`src/rtl/regfile_bus_master.sv`:
```
// Initiator for the 4-bit phased register-file bus: accepts one command, serialises
// its read/write addresses and data as one-hot phases, and returns both read ports.
module regfile_bus_master (
    input  logic       clk,
    input  logic       rst_n,
    input  logic       cmd_valid,
    output logic       cmd_ready,
    input  logic [3:0] cmd_rs1,
    input  logic [3:0] cmd_rs2,
    input  logic [3:0] cmd_rd,
    input  logic [3:0] cmd_wdata,
    input  logic       cmd_wen,
    output logic [3:0] b,
    output logic [3:0] p,
    output logic       r,
    input  logic [3:0] w1,
    input  logic [3:0] w2,
    output logic       rsp_valid,
    output logic [3:0] rdata1,
    output logic [3:0] rdata2
);

    typedef enum logic [2:0] {
        ST_IDLE   = 3'd0,
        ST_RR1    = 3'd1,
        ST_RR2    = 3'd2,
        ST_CAP    = 3'd3,
        ST_WR     = 3'd4,
        ST_WD     = 3'd5,
        ST_COMMIT = 3'd6,
        ST_DONE   = 3'd7
    } state_t;

    state_t     state_q, state_d;
    logic [3:0] rs1_q, rs1_d;
    logic [3:0] rs2_q, rs2_d;
    logic [3:0] rd_q, rd_d;
    logic [3:0] wdata_q, wdata_d;
    logic       wen_q, wen_d;

    logic [3:0] b_q, b_d;
    logic [3:0] p_q, p_d;
    logic       r_q, r_d;
    logic       ready_q, ready_d;
    logic       rsp_q, rsp_d;
    logic [3:0] rdata1_q, rdata1_d;
    logic [3:0] rdata2_q, rdata2_d;

    // One-hot phase select driven on the bus while in a given state.
    function automatic logic [3:0] phase_sel(input state_t s);
        logic [3:0] sel;
        case (s)
            ST_RR1:  sel = 4'b0001;
            ST_RR2:  sel = 4'b0010;
            ST_WR:   sel = 4'b0100;
            ST_WD:   sel = 4'b1000;
            default: sel = 4'b0000;
        endcase
        return sel;
    endfunction

    // Sequencer next state; command fields are captured only on the accept edge.
    always_comb begin
        state_d = state_q;
        rs1_d   = rs1_q;
        rs2_d   = rs2_q;
        rd_d    = rd_q;
        wdata_d = wdata_q;
        wen_d   = wen_q;
        case (state_q)
            ST_IDLE: begin
                if (cmd_valid && ready_q) begin
                    state_d = ST_RR1;
                    rs1_d   = cmd_rs1;
                    rs2_d   = cmd_rs2;
                    rd_d    = cmd_rd;
                    wdata_d = cmd_wdata;
                    wen_d   = cmd_wen;
                end else begin
                    state_d = ST_IDLE;
                end
            end
            ST_RR1:    state_d = ST_RR2;
            ST_RR2:    state_d = ST_CAP;
            ST_CAP: begin
                if (wen_q) begin
                    state_d = ST_WR;
                end else begin
                    state_d = ST_DONE;
                end
            end
            ST_WR:     state_d = ST_WD;
            ST_WD:     state_d = ST_COMMIT;
            ST_COMMIT: state_d = ST_DONE;
            ST_DONE:   state_d = ST_IDLE;
            default:   state_d = ST_IDLE;
        endcase
    end

    // Bus outputs are decoded from the next state so they change with the state register.
    always_comb begin
        b_d     = 4'h0;
        p_d     = phase_sel(state_d);
        r_d     = 1'b0;
        rsp_d   = 1'b0;
        ready_d = 1'b0;
        case (state_d)
            ST_IDLE:   ready_d = 1'b1;
            ST_RR1:    b_d     = rs1_d;
            ST_RR2:    b_d     = rs2_d;
            ST_WR:     b_d     = rd_d;
            ST_WD:     b_d     = wdata_d;
            ST_COMMIT: r_d     = 1'b1;
            ST_DONE:   rsp_d   = 1'b1;
            default:   b_d     = 4'h0;
        endcase
    end

    // Read ports are sampled at the end of CAP, ahead of any write phase.
    always_comb begin
        rdata1_d = rdata1_q;
        rdata2_d = rdata2_q;
        if (state_q == ST_CAP) begin
            rdata1_d = w1;
            rdata2_d = w2;
        end else begin
            rdata1_d = rdata1_q;
            rdata2_d = rdata2_q;
        end
    end

    // State, latched command and registered outputs.
    always_ff @(posedge clk) begin
        if (!rst_n) begin
            state_q  <= ST_IDLE;
            rs1_q    <= 4'h0;
            rs2_q    <= 4'h0;
            rd_q     <= 4'h0;
            wdata_q  <= 4'h0;
            wen_q    <= 1'b0;
            b_q      <= 4'h0;
            p_q      <= 4'h0;
            r_q      <= 1'b0;
            ready_q  <= 1'b0;
            rsp_q    <= 1'b0;
            rdata1_q <= 4'h0;
            rdata2_q <= 4'h0;
        end else begin
            state_q  <= state_d;
            rs1_q    <= rs1_d;
            rs2_q    <= rs2_d;
            rd_q     <= rd_d;
            wdata_q  <= wdata_d;
            wen_q    <= wen_d;
            b_q      <= b_d;
            p_q      <= p_d;
            r_q      <= r_d;
            ready_q  <= ready_d;
            rsp_q    <= rsp_d;
            rdata1_q <= rdata1_d;
            rdata2_q <= rdata2_d;
        end
    end

    assign cmd_ready = ready_q;
    assign b         = b_q;
    assign p         = p_q;
    assign r         = r_q;
    assign rsp_valid = rsp_q;
    assign rdata1    = rdata1_q;
    assign rdata2    = rdata2_q;

endmodule

```
`config.mk`:
```
export PLATFORM = asap7
export DESIGN_NAME = regfile_bus_master
export DESIGN_NICKNAME = d
export VERILOG_FILES = /design/src/rtl/regfile_bus_master.sv
export SDC_FILE = /design/constraint.sdc
export NUM_CORES = 1
export LEC_CHECK = 0
export ABC_CLOCK_PERIOD_IN_PS = 440
export BUFFER_PORTS_ARGS = -buffer_cell BUFx2_ASAP7_75t_R
export CAP_MARGIN = 40
export CORE_MARGIN = 2
export CORE_UTILIZATION = 45
export CORNER = BC
export DETAILED_ROUTE_END_ITERATION = 10
export PLACE_DENSITY = 0.71
export SYNTH_ARGS = -nofsm -noshare
export SYNTH_HDL_FRONTEND = slang
export SYNTH_SLANG_ARGS = --single-unit
export TNS_END_PERCENT = 10
```
`constraint.sdc`:
```
# times in ps, capacitances in fF
create_clock -name clk -period 440 [get_ports clk]
set_input_delay 66 -clock clk [delete_from_list [all_inputs] [get_ports clk]]
set_output_delay 66 -clock clk [all_outputs]
set_load 0.5 [all_outputs]
```
# After elaboration in Yosys (flattened, before gate mapping)

Cells that the tools add are included.
Widths: inputs -> output; s select.

Flip-flop bits (word level): 39
Output and inout bits: 19
Logic and storage cells: 46

Eq/ne operators: 13
Multiplexer cells: 16
Reductions and logical operators: 4

Operators with widths:

| cell               | number |
|---|---|
| $mux 4             | 8 |
| $pmux 4 s4         | 2 |
| $eq 3x3->1 const B | 8 |
| $pmux 3 s8         | 1 |
| $eq 3x2->1 const B | 3 |
| $eq 3x1->1 const B | 2 |
| $logic_not 3->1    | 2 |
| $mux 1             | 4 |
| $mux 2             | 1 |
| $reduce_and 2->1   | 1 |
| $logic_and 1x1->1  | 1 |

# Logic depth before layout (Yosys ltp)

Gate-level depths: netlist of run 1.

Depth in word-level cells: 5
Mapped depth: 6
Gate-level depth less buffers: 4

# Least setup slack after synthesis of run 1

Ideal clock, no wire load.

Kind: input to register
From: input port cmd_valid
To: register rd_q[0]
Setup time: 15.2 ps
Arrival: 154.5 ps
Required time: 424.8 ps
Path slack: 270.4 ps
Stages on the path: 5
Buffers on the path: 1
Cell sequence: INVx1 > OR4x2 > BUFx6f > NAND2x1 > OA211x2

Longest elaborated chain between the ends: 3

RTL lines:

| what                 | line | text |
|---|---|---|
| start, declared      | 6    | `input logic cmd_valid,` |
| $logic_and 1x1->1    | 72   | `if (cmd_valid && ready_q) begin` |
| $mux 4               | 72   |  |
| $mux 4               | 70   | `case (state_q)` |
| end signal, assigned | 152  | `rd_q <= rd_d;` |
| end, declared        | 37   | `logic [3:0] rd_q, rd_d;` |

Every way passes these cells.
A chain may end at the register's enable or synchronous reset.

# Worst setup path in the final report of run 1

From: register state_q[2]
To: register rs2_q[3]

Longest elaborated chain between the ends: 2

RTL lines:

| what                   | line | text |
|---|---|---|
| start, declared        | 34   | `state_t state_q, state_d;` |
| start signal, assigned | 149  | `state_q <= state_d;` |
| $logic_not 3->1        | 70   |  |
| $mux 4                 | 70   |  |
| end signal, assigned   | 151  | `rs2_q <= rs2_d;` |
| end, declared          | 36   | `logic [3:0] rs2_q, rs2_d;` |

Every way passes these cells.

==> impl_metrics.yaml, run 1 <==
die:
  design.die.area_sq_um: 119.7
  die_h_microns: 10.94
  row_count: 25
  ios: 47
  fp.dieW_microns: 10.94
  initial_utilization_pct: 46.87
  core_area_sq_um: 46.29
pwr:
  power.density_nw_per_um2: 9577
  ir_drop_v: 0.001680
  p_leak_nw: 16.33
  power_uw: 248.7
logic_synthesis:
  syn-num-nets: 194
  ys.flop_type: "DFFHQNx1"
  synth_comb_area_leader: "compound AO/OA/AOI/OAI gates"
  ys_warn_count: 1
  ys_seq_elements: 35
  synthCells: 166
  synth_area_per_cell_sq_um: 0.1307
  yosys.area_share.simple_pct: 15.99
  synthAdderAreaFrac_pct: 0
  synth_compound_area_share_pct: 24.73
  syn_area_sq_um: 21.70
  ys_async_sr_fraction_pct: 0
  synth_cell_types: 22
  yosysSeqAreaShare_pct: 47.04
  synth_xor_xnor_area_share_pct: 0
drt:
  drc_errors: 0
  vias: 1440
  wire_per_inst_microns: 1.663
  antenna_left: 0
  firstDrtPassIters: 2
  drt_wl_total_microns: 429
  routed_via_density: 5.581
  drtIter0Drc: 37
placed_design:
  place.gp.congestion: 0.4963
  dp_hpwl_microns: 330.9
  preCtsSetupSlack_ps: 215.4
  port_buffers: 46
timing:
  period_share_pct: 50.49
  skew_ps: 3.026
  timing.fmax_mhz: 4502
  maxSlewViolCount: 0
  slew_headroom_pct: 65.58
  hold_viol: 0
  timing.hold.ws_ps: 46.32
  worst_pin_slew_ps: 110.1
  setup_viol: 0
  fin_setup_tns_ps: 0
  setup_ws_ps: 217.9
  min_period_ps: 222.1
  rsz0062_at_grt: "no"
worst_hold_path:
  whs_path_depth: 2
  holdCritStartpoint: "cmd_rs2[1]"
  hold_path_class: "in -> reg"
cts:
  cts_setup_buffers: 0
  cts_buffers: 5
  cts.hold.buffers_added: 0
  clock_sinks: 35
  clock_latency_ps: 37
  clkTransAtPathRegs_ps: 23
  cts_tree: "built"
  cts-resized-gates: 0
  root_buffer: "BUFx2"
  htree_num_levels: 2
  cts.path.max_buffers: 2
critical_path:
  crit_arrival_ps: 259
  rr_worst_depth: 4
  crit_start: "state_q[2]$_SDFF_PN0_"
  crit_path_end_kind: "flop"
  cp.required_ps: 476
  reg2reg_from: "state_q[2]$_SDFF_PN0_"
  cp_max_fo: 24
  crit_type: "reg -> reg"
  worst_setup_path_start_kind: "flop"
grt:
  grt_usage_pct: 4.529
  overflow: 0
  grt_max_degree: 33
  grt_first_pass_wirelength_microns: 694
  grt_pass1_vias: 1389
cells_and_area:
  drive_gt1_share_pct: 49.52
  syn2layout_area_growth_pct: 19.69
  num_antenna_cells: 0
  nets: 237
job:
  drv_cap: 0
outcome:
  outcome: "complete, no violations"
==> sequential cells by signal, indices dropped and copies added (netlist names) <==
name / flops
b: 4
p: 4
rd_q: 4
rdata1: 4
rdata2: 4
rs2_q: 4
wdata_q: 4
state_q: 3
cmd_ready: 1
r: 1
rsp_valid: 1
wen_q: 1
==> metrics by stage <==
step | area [sq um] | utilization [%] | std cells
2_1_floorplan | 21.70 | - | 166
3_3_place_gp | 25.53 | 55.15 | 252
3_5_place_dp | 25.53 | 55.15 | 252
4_1_cts | 25.97 | 56.09 | 258
5_1_grt | 25.97 | 56.09 | 258
6_report | 25.97 | 56.09 | 258
==> cell type report <==
type,count,area [sq um]
clock buffers,6,0.4374
fillers,247,20.32
inverters,38,1.677
multi-input cells,83,8.835
flip-flops and latches,35,10.21
well taps,50,1.458
repair buffers,46,3.353
==> cells by family (layout without fill, tap and decap cells) <==
logic type,count (synthesis),in the layout
AOI/OAI and AO/OA,47,47
buffers and inverters,48,90
DFF,35,35
and+or+nand+nor,36,36
==> where the power goes <==
part / total, mW / internal [mW] / switching, mW
clock: 0.0552 / 0.0183 / 0.0369
combinational: 0.0501 / 0.0277 / 0.0224
sequential: 0.143 / 0.135 / 0.00823
total: 0.249 / 0.181 / 0.0675
==> worst max-delay path: stages (launching register included) <==
cell,delay (ps)
DFFHQNx1,84
NAND2x2,16
OR4x2,62
OR2x2,28
OA211x2,25
==> path summary, 6_finish.rpt <==
kind	end	slack (ps)
min reg2reg	rs2_q[3]$_SDFF_PN0_	53
max reg2reg	rs2_q[3]$_SDFF_PN0_	218
max	rs2_q[3]$_SDFF_PN0_	218
min	rs2_q[1]$_SDFF_PN0_	46
==> layer usage <==
| metal | routed length [microns] | vias up | global-route usage, % | part of all wire, % |
|---|---|---|---|---|
| M1 | - | 627 | - | - |
| M7 | 0 | - | 0 | 0 |
| M4 | 39 | 25 | 2.805 | 9.1 |
| M3 | 177 | 66 | 7.274 | 41 |
| M2 | 180 | 722 | 9.590 | 42 |
| M6 | 0 | 0 | 0 | 0 |
| M5 | 31 | 0 | 2.850 | 7.2 |
==> layout by cell type, fill, tap and decap left out <==
master and n:
BUFx2 52, INVx1 37, DFFHQNx1 35, OA211x2 21
NAND2x1 11, AND2x2 10, OA21x2 10, AO21x1 10
AND3x1 5, NOR2x1 3, AO222x2 3, AND4x1 2
OR2x2 2, NAND2x2 1, AND5x2 1, INVx2 1
OA31x2 1, OR4x2 1, OAI22x1 1, AO22x1 1
==> Yosys cell counts (all sizes together) (3+ instances only) <==
library cell  number  area (sq um)
INV               38         1.677
DFFHQN            35         10.21
OA211             21         2.449
NAND2             12         1.108
AND2              10        0.8748
AO21              10        0.8748
BUF               10        0.9769
OA21              10         1.021
AND3               5        0.4374
AO222              3        0.5249
NOR2               3        0.2624
No activity file was read; power rests on OpenSTA's default activity.
==> run 2, diff against run 1 <==
ABC_CLOCK_PERIOD_IN_PS = 200   (was 440)
PLACE_DENSITY = 0.74   (was 0.71)
clock period = 200 ps   (was 440 ps; I/O delays follow)
==> impl_metrics.yaml, run 2 (synthesis gave the netlist of run 1 again) <==
placed_design:
  port_buffers: 46
  postPlaceCellArea_sq_um: 26.11
  place_inst: 258
  place.gp.congestion: 0.4924
  dp_hpwl_microns: 323.3
cells_and_area:
  drive_gt1_share_pct: 51.39
  syn2layout_area_growth_pct: 25.47
  num_antenna_cells: 0
  stdcell_count: 266
  final_common_cell: "BUFx2"
  final_cell_mix: "BUFx2, INVx1, DFFHQNx1"
  nets: 243
  design_area_sq_um: 27.22
cts:
  cts.path.max_buffers: 2
  root_buffer: "BUFx2"
  clock_latency_ps: 38
  htree_num_levels: 2
  cts-resized-gates: 0
  clock_sinks: 35
  cts_buffers: 5
  cts.hold.buffers_added: 0
  cts_tree: "built"
  clkTransAtPathRegs_ps: 25
  cts_setup_buffers: 0
critical_path:
  reg2reg_from: "state_q[2]$_SDFF_PN0_"
  r2r_end: "wdata_q[0]$_SDFF_PN0_"
  r2r_slack_ps: 21
  crit_arrival_ps: 209
  crit_type: "reg -> reg"
  rr_worst_depth: 5
  worst_setup_path_start_kind: "flop"
  crit_path_end_kind: "flop"
  cp_max_fo: 14
  cp.required_ps: 231
pwr:
  p_leak_nw: 17.85
  power.density_nw_per_um2: 24360
  ir_drop_v: 0.004842
worst_hold_path:
  whs_path_depth: 2
  hold_path_class: "in -> reg"
  min_to: "rdata1[0]$_SDFFE_PN0P_"
  holdCritStartpoint: "w1[0]"
timing:
  skew_ps: 3.399
  worst_pin_slew_ps: 70.57
  fin_setup_tns_ps: 0
  timing.fmax_mhz: 5597
  setup_viol: 0
  period_share_pct: 89.33
  slew_headroom_pct: 77.95
  hold_viol: 0
  maxSlewViolCount: 0
  rsz0062_at_grt: "no"
  min_period_ps: 178.7
die:
  initial_utilization_pct: 46.87
  die_h_microns: 10.94
  row_count: 25
  core_area_sq_um: 46.29
  fp.dieW_microns: 10.94
  ios: 47
  design.die.area_sq_um: 119.7
grt:
  grt_first_pass_wirelength_microns: 674
  overflow: 0
  grt_usage_pct: 4.293
  grt_pass1_vias: 1427
  grt_max_degree: 33
drt:
  drc_errors: 0
  vias: 1499
  firstDrtPassIters: 2
  drtIter0Drc: 62
  antenna_left: 0
  drt_wl_total_microns: 415
  wire_per_inst_microns: 1.560
  routed_via_density: 5.635
job:
  drv_cap: 0
outcome:
  outcome: "complete, no violations"
## run 2: cell types whose count changed in the layout (fill, tap and decap cells not counted)
cell,previous run,this run
BUFx24,0,1
BUFx12,0,1
BUFx3,0,5
BUFx6f,0,1
## run 2: report_power, final
part	switching [mW]	total, mW	leakage, nW	internal (mW)
logic	0.0556	0.123	11.2	0.0669
clock network	0.0902	0.230	0.946	0.140
registers	0.0136	0.311	5.74	0.297
total	0.159	0.663	17.8	0.504
## run 2: layout make-up
class	count	area, sq um
fillers	254	19.07
flip-flops and latches	35	10.21
multi-input cells	83	8.835
repair buffers	52	3.937
inverters	38	1.677
well taps	50	1.458
clock buffers	8	1.108
## run 2: worst max-delay path by stage
stage	start	to	slack, ps	depth (start not counted)
2_1_floorplan	state_q[2]$_SDFF_PN0_	rd_q[0]$_SDFF_PN0_	36	6
3_3_place_gp	state_q[2]$_SDFF_PN0_	rs2_q[0]$_SDFF_PN0_	24	5
3_5_place_dp	state_q[2]$_SDFF_PN0_	wdata_q[0]$_SDFF_PN0_	21	5
4_1_cts	state_q[2]$_SDFF_PN0_	wdata_q[0]$_SDFF_PN0_	22	5
5_1_grt	state_q[2]$_SDFF_PN0_	rs2_q[0]$_SDFF_PN0_	17	5
6_report	state_q[2]$_SDFF_PN0_	wdata_q[0]$_SDFF_PN0_	21	5
## run 2: per-stage QoR
step           util [%]  hold slack (ps)  power, mW  setup slack [ps]
2_1_floorplan         -            40.60     0.4192             36.34
3_3_place_gp      56.41            51.17     0.4434             24.43
3_5_place_dp      56.41            51.31     0.4444             21.36
4_1_cts           58.80            8.230     0.6673             21.78
5_1_grt           58.80            7.400     0.6796             17.38
6_report          58.80            9.281     0.6632             21.33
## run 2: per-layer routing
layer / up-vias / global-route usage [%] / wire, microns
M1: 641 / - / -
M2: 753 / 9.152 / 170
M3: 74 / 7.048 / 174
M4: 29 / 2.145 / 34
M5: 2 / 2.952 / 37
M6: 0 / 0 / 0
M7: - / 0 / 0
## run 2: worst max-delay path: stages (launching register included)
cell and delay [ps]:
DFFHQNx1 54, NAND2x2 13, OR4x2 48, BUFx6f 25
NAND2x1 9, OA211x2 20
==> run 3, diff against run 2 <==
CORE_UTILIZATION = 40   (was 45)
PLACE_DENSITY = 0.67   (was 0.74)
==> impl_metrics.yaml, run 3 (synthesis gave the netlist of run 1 again) <==
outcome:
  outcome: "complete, no violations"
placed_design:
  dp_hpwl_microns: 330.5
  postPlaceCellArea_sq_um: 26.11
  place.gp.congestion: 0.5007
  place_inst: 260
  port_buffers: 46
die:
  die_h_microns: 11.36
  ios: 47
  core_area_sq_um: 51.18
  row_count: 26
  initial_utilization_pct: 42.39
  design.die.area_sq_um: 129.1
  fp.dieW_microns: 11.36
cts:
  root_buffer: "BUFx2"
  cts_buffers: 5
  clkTransAtPathRegs_ps: 23
  clock_latency_ps: 37
  cts.hold.buffers_added: 0
  cts_tree: "built"
  cts-resized-gates: 0
  htree_num_levels: 2
  cts_setup_buffers: 0
  cts.path.max_buffers: 2
  clock_sinks: 35
grt:
  grt_pass1_vias: 1418
  overflow: 0
  grt_first_pass_wirelength_microns: 648
  grt_usage_pct: 4.046
  grt_max_degree: 33
drt:
  routed_via_density: 5.604
  drt_wl_total_microns: 421
  firstDrtPassIters: 2
  drc_errors: 0
  drtIter0Drc: 25
  vias: 1502
  antenna_left: 0
  wire_per_inst_microns: 1.571
timing:
  maxSlewViolCount: 0
  worst_pin_slew_ps: 75.70
  min_period_ps: 170.8
  fin_setup_tns_ps: 0
  setup_viol: 0
  slew_headroom_pct: 76.34
  hold_viol: 0
  period_share_pct: 85.41
  rsz0062_at_grt: "no"
  timing.fmax_mhz: 5854
  skew_ps: 2.545
cells_and_area:
  nets: 243
  syn2layout_area_growth_pct: 23.45
  design_area_sq_um: 26.78
  stdcell_count: 268
  final_common_cell: "BUFx2"
  num_antenna_cells: 0
  final_cell_mix: "BUFx2, INVx1, DFFHQNx1"
  drive_gt1_share_pct: 51.39
critical_path:
  r2r_slack_ps: 29
  crit_arrival_ps: 200
  crit_type: "reg -> reg"
  worst_setup_path_start_kind: "flop"
  rr_worst_depth: 5
  cp.required_ps: 229
  r2r_end: "wdata_q[1]$_SDFF_PN0_"
  reg2reg_from: "state_q[2]$_SDFF_PN0_"
  cp_max_fo: 10
  crit_path_end_kind: "flop"
worst_hold_path:
  holdCritStartpoint: "w1[3]"
  whs_path_depth: 2
  min_to: "rdata1[3]$_SDFFE_PN0P_"
  hold_path_class: "in -> reg"
pwr:
  power.density_nw_per_um2: 21650
  ir_drop_v: 0.004308
  p_leak_nw: 17.25
  power_uw: 580.0
job:
  drv_cap: 0
run 3: changes by cell type in the layout (fill, tap and decap cells not counted):
cell / delta
BUFx12: -1
BUFx24: -1
BUFx4f: +2
BUFx3: +1
BUFx6f: -1
run 3: final cells by class:
type                            instances  area [sq um]
Clock buffer                            8        0.6707
Fill cell                             290         24.39
Inverter                               38         1.677
Multi-Input combinational cell         83         8.835
Sequential cell                        35         10.21
Tap cell                               52         1.516
Timing Repair Buffer                   52         3.878
run 3: critical path, cell delays in order (launching register included):
cell and delay [ps]:
DFFHQNx1 55, NAND2x2 13, OR4x2 40, BUFx3 24, NAND2x1 9, OA211x2 20
run 3: stage by stage:
stage / hold WS, ps / util (%) / worst slack, ps
detailed placement: 51.81 / 51.03 / 27.74
finish: 10.53 / 52.34 / 29.18
floorplan: 40.60 / - / 36.34
global placement: 51.23 / 51.03 / 29.07
CTS: 9.239 / 52.34 / 28.89
global route: 8.173 / 52.34 / 22.92
run 3: worst max path at each step:
stage                           from                    end  cells past startpoint
5_1_grt        state_q[2]$_SDFF_PN0_     rd_q[0]$_SDFF_PN0_                      5
2_1_floorplan  state_q[2]$_SDFF_PN0_     rd_q[0]$_SDFF_PN0_                      6
3_5_place_dp   state_q[2]$_SDFF_PN0_  wdata_q[1]$_SDFF_PN0_                      5
6_report       state_q[2]$_SDFF_PN0_  wdata_q[1]$_SDFF_PN0_                      5
4_1_cts        state_q[2]$_SDFF_PN0_  wdata_q[1]$_SDFF_PN0_                      5
3_3_place_gp   state_q[2]$_SDFF_PN0_  wdata_q[0]$_SDFF_PN0_                      5
run 3: routing by layer:
layer	GRT usage [%]	vias up	wire length, microns
M1	-	641	-
M2	8.310	757	171
M3	6.780	76	171
M4	2.315	28	40
M5	2.705	0	38
M6	0	0	0
M7	0	-	0
run 3: report_power, final:
part / internal [mW] / switching [mW] / leakage, nW / total (mW)
sequential: 0.297 / 0.0139 / 5.74 / 0.311
clock: 0.0639 / 0.0848 / 0.435 / 0.149
combinational: 0.0656 / 0.0546 / 11.1 / 0.120
total: 0.427 / 0.153 / 17.3 / 0.580
